$ cat config.mk
export PLATFORM = ihp-sg13g2
export DESIGN_NAME = cdb_buffered
export DESIGN_NICKNAME = d
export VERILOG_FILES = /design/src/rtl/cdb_buffered_pkg.sv /design/src/rtl/cdb_src_fifo.sv /design/src/rtl/cdb_buffered.sv
export SDC_FILE = /design/constraint.sdc
export NUM_CORES = 1
export LEC_CHECK = 0
export BUFFER_PORTS_ARGS = -buffer_cell sg13g2_buf_2
export CAP_MARGIN = 25
export CORE_UTILIZATION = 54
export DETAILED_ROUTE_END_ITERATION = 12
export GPL_TIMING_DRIVEN = 0
export PLACE_DENSITY = 0.79
export SETUP_SLACK_MARGIN = 0.3
export SYNTH_ARGS = -nofsm -noshare
export SYNTH_HDL_FRONTEND = slang
export SYNTH_SLANG_ARGS = --single-unit
$ cat constraint.sdc
create_clock -name clock -period 2.6 [get_ports clock]
set_input_delay 0.52 -clock clock [delete_from_list [all_inputs] [get_ports clock]]
set_output_delay 0.52 -clock clock [all_outputs]
set_load 0.1 [all_outputs]
$ cat src/rtl/cdb_buffered_pkg.sv
// Shared CDB types and default sizing for the buffered common data bus.
package cdb_buffered_pkg;

  localparam int NUM_FU_TOTAL     = 6;
  localparam int N                = 2;
  localparam int CDB_QDEPTH       = 2;
  localparam int CDB_STARVE_LIMIT = 4;
  localparam int TAG_W            = 6;
  localparam int DATA_W           = 32;

  typedef struct packed {
    logic              valid;
    logic [TAG_W-1:0]  tag;
    logic [DATA_W-1:0] data;
  } CDB_ENTRY;

  typedef struct packed {
    logic             valid;
    logic [TAG_W-1:0] tag;
  } CDB_EARLY_TAG_ENTRY;

  // Early tag view of a full CDB entry.
  function automatic CDB_EARLY_TAG_ENTRY early_of(input CDB_ENTRY e);
    CDB_EARLY_TAG_ENTRY t;
    t.valid = e.valid;
    t.tag   = e.tag;
    return t;
  endfunction

endpackage

$ cat src/rtl/cdb_src_fifo.sv
// Per-source result FIFO: circular buffer with head/tail pointers modulo QDEPTH.
module cdb_src_fifo
  import cdb_buffered_pkg::*;
#(
  parameter int QDEPTH = CDB_QDEPTH
) (
  input  logic     clock,
  input  logic     reset,
  input  logic     clear,
  input  logic     push,
  input  logic     pop,
  input  CDB_ENTRY din,
  output CDB_ENTRY head,
  output logic     empty,
  output logic     full
);

  localparam int PW = (QDEPTH > 1) ? $clog2(QDEPTH) : 1;
  localparam int CW = $clog2(QDEPTH + 1);
  localparam logic [PW-1:0] LAST_PTR = PW'(QDEPTH - 1);
  localparam logic [CW-1:0] FULL_CNT = CW'(QDEPTH);

  CDB_ENTRY      mem [QDEPTH];
  logic [PW-1:0] head_ptr;
  logic [PW-1:0] tail_ptr;
  logic [CW-1:0] count;
  logic          push_ok;
  logic          pop_ok;

  function automatic logic [PW-1:0] next_ptr(input logic [PW-1:0] p);
    return (p == LAST_PTR) ? '0 : p + 1'b1;
  endfunction

  // A push into a full FIFO is ignored; a pop of an empty FIFO is ignored.
  assign empty   = (count == '0);
  assign full    = (count == FULL_CNT);
  assign push_ok = push & ~full;
  assign pop_ok  = pop & ~empty;
  assign head    = mem[head_ptr];

  // Pointer and occupancy control; clear behaves exactly like reset.
  always_ff @(posedge clock) begin
    if (reset || clear) begin
      head_ptr <= '0;
      tail_ptr <= '0;
      count    <= '0;
    end else begin
      if (push_ok) tail_ptr <= next_ptr(tail_ptr);
      if (pop_ok)  head_ptr <= next_ptr(head_ptr);
      case ({push_ok, pop_ok})
        2'b10:   count <= count + 1'b1;
        2'b01:   count <= count - 1'b1;
        default: count <= count;
      endcase
    end
  end

  // Storage write; contents are don't-care until made visible by count.
  always_ff @(posedge clock) begin
    if (push_ok) mem[tail_ptr] <= din;
  end

endmodule

$ cat src/rtl/cdb_buffered.sv
// Buffered multi-lane CDB: per-source FIFOs, two-pass starvation-aware
// fixed-priority selection, early tags this cycle, registered CDB next cycle.
module cdb_buffered
  import cdb_buffered_pkg::*;
#(
  parameter int NUM_SRC      = NUM_FU_TOTAL,
  parameter int LANES        = N,
  parameter int QDEPTH       = CDB_QDEPTH,
  parameter int STARVE_LIMIT = CDB_STARVE_LIMIT
) (
  input  logic                                  clock,
  input  logic                                  reset,
  input  logic                                  flush,
  input  logic               [NUM_SRC-1:0]      src_valid,
  input  CDB_ENTRY           [NUM_SRC-1:0]      src_entry,
  output logic               [NUM_SRC-1:0]      src_ready,
  output CDB_EARLY_TAG_ENTRY [LANES-1:0]        early_tags,
  output CDB_ENTRY           [LANES-1:0]        cdb_output
);

  localparam int AW  = $clog2(STARVE_LIMIT + 1);
  localparam int LCW = $clog2(LANES + 1);
  localparam int LIW = (LANES > 1) ? $clog2(LANES) : 1;
  localparam logic [AW-1:0]  STARVE_AGE = AW'(STARVE_LIMIT);
  localparam logic [LCW-1:0] LANE_LIM   = LCW'(LANES);

  CDB_ENTRY [NUM_SRC-1:0] head;
  logic     [NUM_SRC-1:0] empty;
  logic     [NUM_SRC-1:0] full;
  logic     [NUM_SRC-1:0] eligible;
  logic     [NUM_SRC-1:0] starved;
  logic     [NUM_SRC-1:0] grant;
  logic     [AW-1:0]      age [NUM_SRC];
  logic     [LCW-1:0]     lane_cnt;
  CDB_ENTRY [LANES-1:0]   cdb_next_p0;
  CDB_ENTRY [LANES-1:0]   cdb_p1;

  for (genvar i = 0; i < NUM_SRC; i++) begin : g_src
    cdb_src_fifo #(
      .QDEPTH(QDEPTH)
    ) u_fifo (
      .clock (clock),
      .reset (reset),
      .clear (flush),
      .push  (src_valid[i]),
      .pop   (grant[i]),
      .din   (src_entry[i]),
      .head  (head[i]),
      .empty (empty[i]),
      .full  (full[i])
    );
    assign starved[i] = (age[i] == STARVE_AGE);
  end

  // Ready depends only on current occupancy, never on this cycle's grant.
  assign src_ready = ~full;
  assign eligible  = ~empty;

  // ---- stage p0: selection (starved first, then the rest, ascending index)
  always_comb begin
    grant       = '0;
    cdb_next_p0 = '0;
    lane_cnt    = '0;
    for (int i = 0; i < NUM_SRC; i++) begin
      if (eligible[i] && starved[i] && (lane_cnt < LANE_LIM)) begin
        grant[i] = 1'b1;
        cdb_next_p0[lane_cnt[LIW-1:0]] = head[i];
        lane_cnt = lane_cnt + 1'b1;
      end
    end
    for (int i = 0; i < NUM_SRC; i++) begin
      if (eligible[i] && !starved[i] && (lane_cnt < LANE_LIM)) begin
        grant[i] = 1'b1;
        cdb_next_p0[lane_cnt[LIW-1:0]] = head[i];
        lane_cnt = lane_cnt + 1'b1;
      end
    end
  end

  for (genvar k = 0; k < LANES; k++) begin : g_early
    assign early_tags[k] = early_of(cdb_next_p0[k]);
  end

  // Age tracking: count ungranted waiting cycles, saturating at the limit.
  always_ff @(posedge clock) begin
    if (reset || flush) begin
      for (int i = 0; i < NUM_SRC; i++) age[i] <= '0;
    end else begin
      for (int i = 0; i < NUM_SRC; i++) begin
        if (!eligible[i] || grant[i]) age[i] <= '0;
        else if (!starved[i])         age[i] <= age[i] + 1'b1;
      end
    end
  end

  // ---- stage p1: registered CDB broadcast
  always_ff @(posedge clock) begin
    if (reset || flush) cdb_p1 <= '0;
    else                cdb_p1 <= cdb_next_p0;
  end

  assign cdb_output = cdb_p1;

endmodule

; ---- Word-level counts from Yosys, hierarchy flattened
; Memory sizes are Yosys's and may differ from the RTL's. A register that Yosys moved wholly into a read port is not among the register bits.
; Index checks and enable logic that the tools add are counted.
[classes]
bitwise_logic = 38
n_div = 0
n_eq_ne = 24
reduce_logical = 65
order_cmp = 33
n_shift = 0
multipliers = 0
muxes = 166
add_sub_neg = 40
[ops]
columns = op, count
row1 = 78-bit bitwise mux, 11
row2 = 78-bit 2-to-1 mux, 11
row3 = 39-bit 2-to-1 mux, 12
row4 = 39-bit demux with 1-bit select, 11
row5 = 1-bit 2-to-1 mux, 93
row6 = 3-bit 2-to-1 mux, 12
row7 = 1-bit logical AND, 34
row8 = 2-bit by 1-bit adder with 2-bit output (second input constant), 16
row9 = 2-bit == test (second input constant), 12
row10 = 2-bit case mux with 2 select lines, 6
row11 = 1-bit by 2-bit < comparator with 1-bit output (second input constant), 11
row12 = 2-bit < comparator (second input constant), 11
row13 = 2-bit 2-to-1 mux, 10
row14 = 3-bit by 1-bit adder with 3-bit output (second input constant), 6
row15 = 3-bit == test (second input constant), 6
row16 = 1-bit adder (second input constant), 12
row17 = 1-bit bitwise AND, 12
row18 = 2-bit by 1-bit == test with 1-bit output (second input constant), 6
row19 = 1-bit zero test, 12
row20 = 2-bit zero test, 6
row21 = 1-bit inverter, 12
row22 = 6-bit inverter, 2
row23 = 1-bit bitwise OR, 12
row24 = 2-bit nonzero test, 6
row25 = other kinds (3), 24
[word_totals]
in_bits = 243
memories = 7
elab_cells = 397
output_inout_bits = 98
romBits = 0
latchBits = 0
mem_bits_rw = 486
reg_bits = 102
[memory_table]
columns = name, depth, word_bits, rd, rd_clocked_by_memory_dff, wr, line_no
row1 = g_src[0].u_fifo.mem, 2, 39, 1, 1, 1, cdb_src_fifo.sv:23  ; CDB_ENTRY mem [QDEPTH];
row2 = g_src[1].u_fifo.mem, 2, 39, 1, 1, 1, cdb_src_fifo.sv:23
row3 = g_src[2].u_fifo.mem, 2, 39, 1, 1, 1, cdb_src_fifo.sv:23
row4 = g_src[3].u_fifo.mem, 2, 39, 1, 1, 1, cdb_src_fifo.sv:23
row5 = g_src[4].u_fifo.mem, 2, 39, 1, 1, 1, cdb_src_fifo.sv:23
row6 = g_src[5].u_fifo.mem, 2, 39, 1, 1, 1, cdb_src_fifo.sv:23
row7 = 1 more memories, --, --, --, --, --, --

; ---- Logic depth before layout (Yosys ltp)
; Gate-level depths: netlist of the first run.
[logic_depth]
ltp_word = 43
ltp_mapped = 20
mapped_depth_nobuf = 10

; ---- Modules after synthesis
; Synthesis of the first run repeated with hierarchy kept, for this count alone.
[hier_totals]
cells_unflattened = 2869
hier_area_um2 = 57404.9
[modules_own_cells]
columns = mod, cells_per_inst, n_inst, area_each_um2, seq_area_each_um2
row1 = cdb_src_fifo, 239, 6, 6611.7, 4066.1
row2 = cdb_buffered, 1435, 1, 17734.8, 4702.9

; ---- Least setup slack after synthesis of the first run
; OpenSTA, ideal clock, no wires.
[synth_timing]
path_kind = register to output
startpoint = register g_src[1].u_fifo.count[1]
endpoint = output early_tags[13] (netlist name)
required_time_ns = 2.080
setup_slack_ns = -0.257
arrival_time_ns = 2.337
stages_incl_launch_ff = 21
path_buffers = 10
cell_sequence = dfrbpq_1 -> buf_8 -> or2_1 -> buf_4 -> and3_2 -> buf_8 -> xnor2_1 -> a22oi_1 -> buf_2 -> a21o_1 -> buf_8 -> a221oi_1 -> buf_8 -> a21o_2 -> buf_8 -> or3_2 -> buf_8 -> buf_16 -> nand4_1 -> nand2_1 -> buf_1
[synth_lines]
columns = element, line_no
row1 = from (decl), cdb_src_fifo.sv:26  ; logic [CW-1:0] count;
row2 = from (signal assigned), cdb_src_fifo.sv:51  ; 2'b10: count <= count + 1'b1;
row3 = from (signal assigned), cdb_src_fifo.sv:52  ; 2'b01: count <= count - 1'b1;
row4 = from (signal assigned), cdb_src_fifo.sv:53  ; default: count <= count;
row5 = to (decl), cdb_buffered.sv:17  ; output CDB_EARLY_TAG_ENTRY [LANES-1:0] early_tags,

; ---- Worst setup path in the final report of the first run
[layout_timing]
startpoint = register g_src[0].u_fifo.count[0]
endpoint = register cdb_p1, in the netlist cdb_output[74]
[layout_via]
elab_chain_len = 40
elab_cells_between_ends = 124
classes_between = add/sub (10) / order compare (33) / mux (55) / bitwise (1) / reduce/logical (25)
[layout_rtl]
columns = element, line_no
row1 = from (decl), cdb_src_fifo.sv:26
row2 = from (signal assigned), cdb_src_fifo.sv:51
row3 = from (signal assigned), cdb_src_fifo.sv:52
row4 = from (signal assigned), cdb_src_fifo.sv:53
row5 = 2-bit zero test (*), cdb_src_fifo.sv:35  ; assign empty = (count == '0);
row6 = 6-bit inverter (*), cdb_buffered.sv:57  ; assign eligible = ~empty;
row7 = 1-bit logical AND, cdb_buffered.sv:65  ; if (eligible[i] && starved[i] && (lane_cnt < LANE_LIM)) begin
row8 = 1-bit 2-to-1 mux, cdb_buffered.sv:65
row9 = 2-bit < comparator, cdb_buffered.sv:65
row10 = 1-bit logical AND, cdb_buffered.sv:65
row11 = 2-bit 2-to-1 mux, cdb_buffered.sv:65
row12 = 2-bit < comparator, cdb_buffered.sv:65
row13 = [24 not listed], --
row14 = 1-bit logical AND, cdb_buffered.sv:72  ; if (eligible[i] && !starved[i] && (lane_cnt < LANE_LIM)) begin
row15 = 2-bit 2-to-1 mux, cdb_buffered.sv:72
row16 = 1-bit by 2-bit < comparator with 1-bit output (not written as such) or 1-bit greater-or-equal comparator (tied branches), cdb_buffered.sv:74  ; cdb_next_p0[lane_cnt[LIW-1:0]] = head[i];
row17 = 1-bit logical AND (not written as such), cdb_buffered.sv:74
row18 = 39-bit 2-to-1 mux (not written as such), cdb_buffered.sv:74
row19 = 39-bit demux with 1-bit select, cdb_buffered.sv:74
row20 = 78-bit bitwise mux, cdb_buffered.sv:74
row21 = 78-bit 2-to-1 mux (*), cdb_buffered.sv:72
row22 = to (signal assigned), cdb_buffered.sv:99  ; else cdb_p1 <= cdb_next_p0;
row23 = to (decl), cdb_buffered.sv:36  ; CDB_ENTRY [LANES-1:0] cdb_p1;
; Every way passes the cells marked *; elsewhere a longest branch is shown, timed or not.
; A chain may end at the register's enable or synchronous reset.

==> results of run 1 <==
-- path summary, 6_finish.rpt --
| path | startpoint | end | slack, ps |
|---|---|---|---|
| worst min-delay path | g_src[0].u_fifo.mem[0][19] | g_src[0].u_fifo.mem[0][19] | 310 |
| worst max register to register | g_src[0].u_fifo.count[0] | cdb_output[74] | -1150 |
| worst max-delay path | g_src[0].u_fifo.count[0] | cdb_output[74] | -1150 |
| worst min register to register | g_src[0].u_fifo.mem[0][19] | g_src[0].u_fifo.mem[0][19] | 310 |
-- power by group through the flow --
stage	registers, mW	logic (mW)	clock network, mW
2_1_floorplan	15.3	3.00	0
3_3_place_gp	15.1	4.67	0
3_5_place_dp	15.1	4.85	0
4_1_cts	15.0	5.55	8.21
5_1_grt	15.2	6.15	8.53
6_report	15.0	5.94	8.21
-- layout make-up --
type	count	area (µm²)	area share
Antenna cell	1	5.44	0.0000712
Timing Repair Buffer	691	8020	0.105
Tie cell	594	4310	0.0564
Buffer	348	3940	0.0516
Clock buffer	98	4450	0.0582
Inverter	44	240	0.00313
Sequential cell	594	29100	0.381
Multi-Input combinational cell	2013	26300	0.345
-- layer usage --
metal	share of wire	GRT usage
Metal4	0.13	0.0346
Metal3	0.39	0.241
Metal5	0.039	0.0172
Metal2	0.44	0.377
-- logic make-up (layout without fill, tap and decap cells) --
| logic type | Yosys count | after routing | synth area share |
|---|---|---|---|
| muxes | 685 | 685 | 0.212 |
| xor gates and xnor gates | 33 | 33 | 0.00819 |
| and+or+nand+nor | 771 | 771 | 0.122 |
| buffers and inverters | 392 | 1181 | 0.0592 |
| AOI/OAI and AO/OA | 524 | 524 | 0.100 |
| DFF | 594 | 594 | 0.497 |
| other | 1 | 595 | 0.000124 |
-- cell usage in the layout (no fill, tap or decap), types with 96 or more instances in the layout --
cell type  netlist  final
dfrbpq_1       594    591
o21ai_1        107    107
nand4_1         96     96
buf_2           74    459
nand3_1        137    137
buf_1          227    396
buf_16           2    146
a22oi_1        145    145
a221oi_1       132    132
mux2_1         685    685
tiehi            1    594
nand2_1        172    153
-- repair_timing --
action                     CTS  global route
gates cloned                 0             0
setup endpoints to repair  124           128
resized for setup          318           118
setup buffers              109            27
pin swaps                  109            78
-- flip-flops by register name (all words and copies together) (netlist names), named ones only --
signal,count
g_src.u_fifo.head_ptr,6
age,18
cdb_output,78
g_src.u_fifo.mem,468
g_src.u_fifo.tail_ptr,6
g_src.u_fifo.count,12
-- worst reg2reg max path: cells and delay by family, from the launching register on --
kind / cells / stage delay, ps
AOI/OAI and AO/OA: 4 / 480
and+or+nand+nor: 6 / 800
buffers and inverters: 27 / 2130
DFF: 1 / 170
-- synth_stat cells --
cell type and number:
mux2_1 685, dfrbpq_1 594, buf_1 227, nand2_1 172, a22oi_1 145, nand3_1 137
a221oi_1 132, o21ai_1 107, a21oi_1 101, nand4_1 96, nor2_1 82, buf_2 74
and2_1 62, inv_1 44, nor4_1 44, nor2b_1 38, a21o_1 36, nand2b_1 29
or4_1 29, buf_4 27, nor3_1 27, xnor2_1 21, buf_8 18, or2_1 15
xor2_1 12, or3_1 8, nor2_2 7, and3_1 6, nand3b_1 5, nor3_2 5
nor4_2 4, and4_1 3, a21oi_2 2, buf_16 2, a21o_2 1, and3_2 1
or3_2 1, tiehi 1
-- stage by stage --
step	util	instances	worst slack, ps
finish	0.715	4383	-1150
CTS	0.704	4355	-864
global placement	0.619	3927	-736
global route	0.715	4382	-1270
detailed placement	0.634	4148	-1350
floorplan	-	3593	-91.7
==> flow_metrics.py, run 1 <==
metrics = {
    "power_and_ir_drop": {
        "p_sw_mw": 6.52,
        "power.share.switching": 0.223,
        "ir_worst_vdd_uv": 8700,
        "pwr-share-seq": 0.515,
        "p_int_mw": 22.7,
        "p_comb_frac": 0.203,
        "power.density_nw_per_um2": 382,
        "p_leak_nw": 2600,
        "fin_total_pwr_mw": 29.2,
        "clockPowerShare": 0.281,
    },
    "setup_path": {
        "end_kind": "flip-flop",
        "max_stage_delay_ps": 240,
        "crit_cells": 37,
        "crit_fanout": 8,
        "cp_top_family": "buffers and inverters",
        "timing.critical_path.buf_inv": 27,
        "critPathLaunchType": "flip-flop",
        "crit_arrival_ps": 3950,
        "crit_type": "reg2reg",
        "reg2reg_depth": 37,
        "cp_slowest_cell": "o21ai_1",
        "path_common_cell": "buf_1",
        "cp.required_ps": 2800,
    },
    "detailed_routing": {
        "wl_metal3_um": 68200,
        "drtAntennaViolNets": 0,
        "drt-metal2-wl_um": 77200,
        "wire_per_inst_um": 40.0,
        "viasPerCell": 6.90,
        "num_vias": 30200,
        "finalWirelength_um": 176000,
        "drt-pass1-iter-count": 8,
        "wl_metal4_um": 23200,
        "drc": 0,
        "drt_iter0_drc": 3681,
    },
    "sta": {
        "max_slew_margin": 0.834,
        "drv_slew": 0,
        "worst_pin_slew_ps": 417,
        "finalHoldViolCount": 0,
        "skew_ps": 16.1,
        "tns_ps": -31620,
        "grt_setup_unrepaired": "yes",
        "fin_crit_ps": 3750,
        "max_clock_freq_mhz": 267,
        "timing.final.crit_share": 1.44,
        "setup_violations": 98,
        "holdWs_ps": 313,
        "drv_fanout": 1,
        "layout_setup_ws_ps": -1150,
    },
    "cts": {
        "cts_max_path_buffers": 3,
        "htree_levels": 4,
        "clockRootBuffer": "buf_16",
        "ctsHoldBuffers": 0,
        "clock_latency_ps": 350,
        "cts_buffers": 92,
        "clk_pin_slew_ps": 30,
        "cts_tree": "built",
        "clkSinkCount": 594,
    },
    "global_route": {
        "grt_overflow": 0,
        "grt_max_degree": 17,
        "antenna_found_initial": 4,
        "grt_pass1_wl_um": 239000,
        "grt_pass1_vias": 28400,
        "grt_usage": 0.164,
    },
    "floorplanning": {
        "rows": 86,
        "num_tap_cells": 0,
        "die_height_um": 364,
        "die_x_um": 364,
        "die-area_um2": 133000,
        "start_util": 0.547,
        "io_pins": 341,
        "coreArea_um2": 107000,
    },
    "final_layout": {
        "layout.nets": 4621,
        "syn2layout_area_growth_pct": 30.6,
        "layout-drive-gt1-share": 0.192,
        "nFillCells": 4399,
        "fin_area_um2": 76400,
    },
    "logic_synthesis": {
        "synth_top_area_cell": "dfrbpq_1",
        "synth_top_cells_by_area": "dfrbpq_1, mux2_1, a221oi_1, buf_1, a22oi_1",
        "yosysSeqAreaShare": 0.497,
        "syn_inst": 3000,
        "netlist.area_leader.share": 0.497,
        "synth_area_um2": 58500,
        "yosysWarningCount": 1,
        "synth-seq-cells": 594,
        "syn_area_per_cell_um2": 19.5,
        "synth.distinct_cells": 38,
    },
    "status": {
        "violations": "max-fanout violations, negative setup slack",
        "status": "complete, but fails checks",
    },
    "flow_run": {
        "cap_violations": 0,
    },
    "placement": {
        "port_buffers": 334,
        "place_congestion": 0.661,
        "dpl.hpwl_um": 138000,
        "placed_cell_area_um2": 67800,
    },
    "hold_path": {
        "hold_class": "reg2reg",
        "whs_path_depth": 1,
    },
}
Note: power is estimated with default switching activity, not from simulation.
==> run 2: changes to the inputs <==
Settings changed: REMOVE_ABC_BUFFERS set to 1.
==> run 2 against run 1 <==
  * The flow still finishes with violations (max-fanout violations, negative setup slack)
  * First-iteration DRC count is 14% higher
  * Die area did not move
  * Critical path depth unchanged
  * Setup slack got worse by 390 ps
  * Core utilization shrank 1.3 points
  * Largest cell class unchanged
  * Largest power group unchanged
  * Highest routed layer unchanged
==> flow_metrics.py, run 2 (synthesis gave the netlist of run 1 again) <==
metrics = {
    "placement": {
        "dpl.hpwl_um": 143000,
        "port_buffers": 340,
        "placed_cell_area_um2": 65200,
        "place_congestion": 0.547,
        "post-place-cells": 3939,
    },
    "floorplanning": {
        "io_pins": 341,
        "coreArea_um2": 107000,
        "die_height_um": 364,
        "rows": 86,
        "start_util": 0.547,
        "num_tap_cells": 0,
        "die_x_um": 364,
        "die-area_um2": 133000,
    },
    "setup_path": {
        "crit_arrival_ps": 4330,
        "path_common_cell": "buf_1",
        "crit_fanout": 8,
        "max_stage_delay_ps": 290,
        "cp.required_ps": 2800,
        "cp_slowest_cell": "or4_1",
        "cp-startpoint": "g_src[1].u_fifo.count[1]",
        "critPathLaunchType": "flip-flop",
        "r2r_start": "g_src[1].u_fifo.count[1]",
        "crit_type": "reg2reg",
        "end_kind": "flip-flop",
    },
    "cts": {
        "cts_buffers": 92,
        "cts_max_path_buffers": 3,
        "clockRootBuffer": "buf_16",
        "clkSinkCount": 594,
        "clock_latency_ps": 360,
        "cts_tree": "built",
        "htree_levels": 4,
        "clk_pin_slew_ps": 30,
    },
    "final_layout": {
        "syn2layout_area_growth_pct": 28.3,
        "largest_reg_flops": 468,
        "nFillCells": 4428,
        "utilization": 0.702,
        "layout_commonest_cell": "mux2_1",
        "finalNonFillerCells": 4272,
        "layout.nets": 4507,
        "layout-drive-gt1-share": 0.177,
        "mostFrequentLayoutCells": "mux2_1, tiehi, dfrbpq_1",
        "multi_input_area_um2": 26400,
        "regMostFlops": "g_src.u_fifo.mem",
        "register_area_um2": 29100,
        "fin_area_um2": 75000,
    },
    "status": {
        "violations": "max-fanout violations, negative setup slack",
        "status": "complete, but fails checks",
    },
    "detailed_routing": {
        "wire_per_inst_um": 47.1,
        "viasPerCell": 7.34,
        "drc": 0,
        "num_vias": 31300,
        "drtAntennaViolNets": 0,
        "drt_iter0_drc": 4182,
        "finalWirelength_um": 201000,
        "drt-pass1-iter-count": 8,
    },
    "sta": {
        "max_clock_freq_mhz": 242,
        "worst_pin_slew_ps": 611,
        "fin_crit_ps": 4130,
        "skew_ps": 26.0,
        "max_slew_margin": 0.756,
        "drv_fanout": 1,
        "finalHoldViolCount": 0,
        "drv_slew": 0,
        "layout_setup_ws_ps": -1530,
        "setup_violations": 125,
        "grt_setup_unrepaired": "yes",
        "timing.final.crit_share": 1.59,
    },
    "power_and_ir_drop": {
        "ir_worst_vdd_uv": 14600,
        "power.density_nw_per_um2": 387,
        "p_leak_nw": 2670,
    },
    "global_route": {
        "antenna_found_initial": 6,
        "grt_max_degree": 17,
        "grt_overflow": 0,
        "grt_pass1_wl_um": 266000,
        "grt_pass1_vias": 29300,
        "grt_usage": 0.185,
    },
    "flow_run": {
        "cap_violations": 0,
    },
    "hold_path": {
        "hold_class": "reg2reg",
        "min_from": "age[0][0]",
    },
}
run 2: changes by cell type in the layout (fill, tap and decap cells not counted), sizes merged:
| cell | change |
|---|---|
| antennanp | +3 |
| buf | -114 |
run 2: worst paths after layout:
kind / to / slack, ps / depth (start not counted)
worst max-delay path: cdb_output[75] / -1530 / 37
worst min-delay path: age[0][0] / 310 / 1
worst max register to register: cdb_output[75] / -1530 / 37
worst min register to register: age[0][0] / 310 / 1
run 2: per-stage QoR:
step / setup WS, ps / hold slack, ps / setup TNS (ps) / power [mW]
detailed placement: -3440 / 303 / -313990 / 19.5
finish: -1530 / 307 / -74580 / 29.0
floorplan: -3170 / 279 / -241690 / 18.0
CTS: -1120 / 301 / -39530 / 28.5
global placement: -8340 / 297 / -1405640 / 19.5
global route: -1600 / 236 / -82410 / 29.6
run 2: final cells by class:
cell class / instances / share of cell area
timing repair buffer: 925 / 0.140
clock buffer: 98 / 0.0592
sequential: 594 / 0.388
multi-input combinational: 2013 / 0.352
antenna: 4 / 0.000290
tie: 594 / 0.0575
inverter: 44 / 0.00319
run 2: timing repair:
action | CTS | global route
hold buffers | 0 | 0
resized for setup | 453 | 103
endpoints found under the setup margin | 142 | 143
endpoints found under the hold margin | 0 | 0
setup buffers | 183 | 48
pin swaps | 103 | 67
run 2: worst max-delay path, delay by kind of cell, from the launching register on:
kind,cells,cell delay [ps]
buffers and inverters,27,2310
DFF,1,180
AOI/OAI and AO/OA,3,320
and+or+nand+nor,7,1160
run 2: layer usage:
layer   wire length (µm)  global-route usage  vias up
Metal5              4530             0.00540        -
Metal4             34400              0.0705      507
Metal1                 -                   -    13400
Metal2             81900               0.402    14200
Metal3             80300               0.281     3240
run 2: report_power, final:
part	switching [mW]	internal (mW)
Combinational	3.11	2.49
Sequential	0.635	14.5
Clock	2.87	5.47
==> run 3: changes to the inputs <==
Settings changed: CORE_MARGIN set to 22.
==> run 3 against run 2 <==
  * The flow still finishes with violations (max-fanout violations, negative setup slack)
  * Global-route usage is 0.32 points lower
  * Flip-flop and latch count did not move
  * Via count up 6.2%
  * Fmax decreased by 9.6%
  * Critical path depth grew 3
  * Wire length is 6.6% higher
  * Die area grew 5.0%
  * Count of clock-buffer cells in the layout unchanged
==> flow_metrics.py, run 3 (synthesis gave the netlist of run 1 again) <==
metrics = {
    "setup_path": {
        "end_kind": "flip-flop",
        "r2r_start": "age[5][2]",
        "worst_r2r_endpoint": "cdb_output[5]",
        "cp_slowest_cell": "nand3b_1",
        "critPathLaunchType": "flip-flop",
        "path_common_cell": "buf_1",
        "crit_fanout": 8,
        "cp.required_ps": 2750,
        "regToRegSetupSlack_ps": -1970,
        "max_stage_delay_ps": 400,
        "cp-endpoint": "cdb_output[5]",
        "crit_arrival_ps": 4730,
        "crit_type": "reg2reg",
        "reg2reg_depth": 40,
        "cp-startpoint": "age[5][2]",
    },
    "sta": {
        "holdWs_ps": 313,
        "grt_setup_unrepaired": "yes",
        "tns_ps": -144800,
        "setup_violations": 127,
        "drv_fanout": 1,
        "fin_crit_ps": 4570,
        "max_clock_freq_mhz": 219,
        "finalHoldViolCount": 0,
        "worst_pin_slew_ps": 646,
        "drv_slew": 0,
        "skew_ps": 12.0,
        "timing.final.crit_share": 1.76,
        "max_slew_margin": 0.742,
        "layout_setup_ws_ps": -1970,
    },
    "final_layout": {
        "regMostFlops": "g_src.u_fifo.mem",
        "mostFrequentLayoutCells": "mux2_1, tiehi, dfrbpq_1",
        "layout-drive-gt1-share": 0.190,
        "register_area_um2": 29100,
        "layout.nets": 4655,
        "layout_commonest_cell": "mux2_1",
        "syn2layout_area_growth_pct": 31.4,
        "multi_input_area_um2": 26500,
        "largest_reg_flops": 468,
        "nFillCells": 4171,
    },
    "floorplanning": {
        "io_pins": 341,
        "coreArea_um2": 107000,
        "die_x_um": 373,
        "die-area_um2": 139000,
        "start_util": 0.547,
        "rows": 86,
        "num_tap_cells": 0,
        "die_height_um": 373,
    },
    "cts": {
        "clk_pin_slew_ps": 30,
        "clockRootBuffer": "buf_16",
        "clock_latency_ps": 350,
        "cts_max_path_buffers": 3,
        "cts_buffers": 92,
        "cts_tree": "built",
        "clkSinkCount": 594,
        "ctsHoldBuffers": 0,
        "htree_levels": 4,
    },
    "detailed_routing": {
        "finalWirelength_um": 214000,
        "drt-metal2-wl_um": 84600,
        "wl_metal4_um": 41100,
        "drtAntennaViolNets": 0,
        "wl_metal3_um": 82000,
        "num_vias": 33300,
        "wire_per_inst_um": 48.5,
        "drt_iter0_drc": 4444,
        "drc": 0,
        "drt-pass1-iter-count": 7,
        "viasPerCell": 7.53,
    },
    "power_and_ir_drop": {
        "fin_total_pwr_mw": 29.5,
        "ir_worst_vdd_uv": 6000,
        "p_leak_nw": 2610,
        "power.density_nw_per_um2": 384,
    },
    "status": {
        "violations": "max-fanout violations, negative setup slack",
        "status": "complete, but fails checks",
    },
    "global_route": {
        "grt_usage": 0.182,
        "grt_pass1_vias": 29600,
        "antenna_found_initial": 5,
        "grt_max_degree": 17,
        "grt_pass1_wl_um": 271000,
        "grt_overflow": 0,
    },
    "placement": {
        "dpl.hpwl_um": 143000,
        "place_congestion": 0.559,
        "port_buffers": 340,
    },
    "hold_path": {
        "hold_class": "reg2reg",
    },
    "flow_run": {
        "cap_violations": 0,
    },
}
run 3: through the flow:
stage	area, µm²	std cells	setup WS (ps)	utilization
6_report	76900	4420	-1970	0.719
5_1_grt	76800	4419	-1960	0.719
4_1_cts	75000	4342	-1190	0.702
3_5_place_dp	65300	3952	-3530	0.611
3_3_place_gp	62700	3585	-8190	0.586
2_1_floorplan	59600	3245	-3170	-
run 3: how the worst min path moves through the flow:
stage                               start                    endpoint  slack, ps  cells past startpoint
2_1_floorplan                   age[1][0]                   age[1][0]        280                      1
3_3_place_gp                    age[0][0]                   age[0][0]        300                      1
3_5_place_dp                    age[0][0]                   age[0][0]        300                      1
4_1_cts                         age[1][0]                   age[1][0]        310                      1
5_1_grt                     src_entry[22]  g_src[0].u_fifo.mem[1][22]        290                      2
6_report       g_src[3].u_fifo.mem[0][19]  g_src[3].u_fifo.mem[0][19]        310                      1
run 3: routing by layer:
layer,global-route usage,up-vias,part of all wire
Metal3,0.268,3956,0.38
Metal4,0.0728,890,0.19
Metal5,0.00655,-,0.031
Metal1,-,13700,-
Metal2,0.402,14700,0.39
run 3: final cells by class:
type                       count  area share
timing repair buffer        1073       0.159
sequential                   594       0.379
antenna                        4    0.000283
inverter                      44     0.00312
tie                          594      0.0561
clock buffer                  98      0.0578
multi-input combinational   2013       0.345
run 3: power by group:
group          switching, mW  internal (mW)
clock network           2.95           5.47
registers              0.655           14.5
logic                   3.30           2.65
run 3: what timing repair did:
action | in CTS | in global routing
setup buffers | 292 | 74
pin swaps | 127 | 104
endpoints found under the setup margin | 134 | 141
gates resized for setup | 443 | 197
run 3: worst max-delay path, delay by kind of cell, from the launching register on:
kind                   cells  cell delay (ps)
buffers and inverters     30             2170
and+or+nand+nor            5             1000
AOI/OAI and AO/OA          5              950
DFF                        1              240
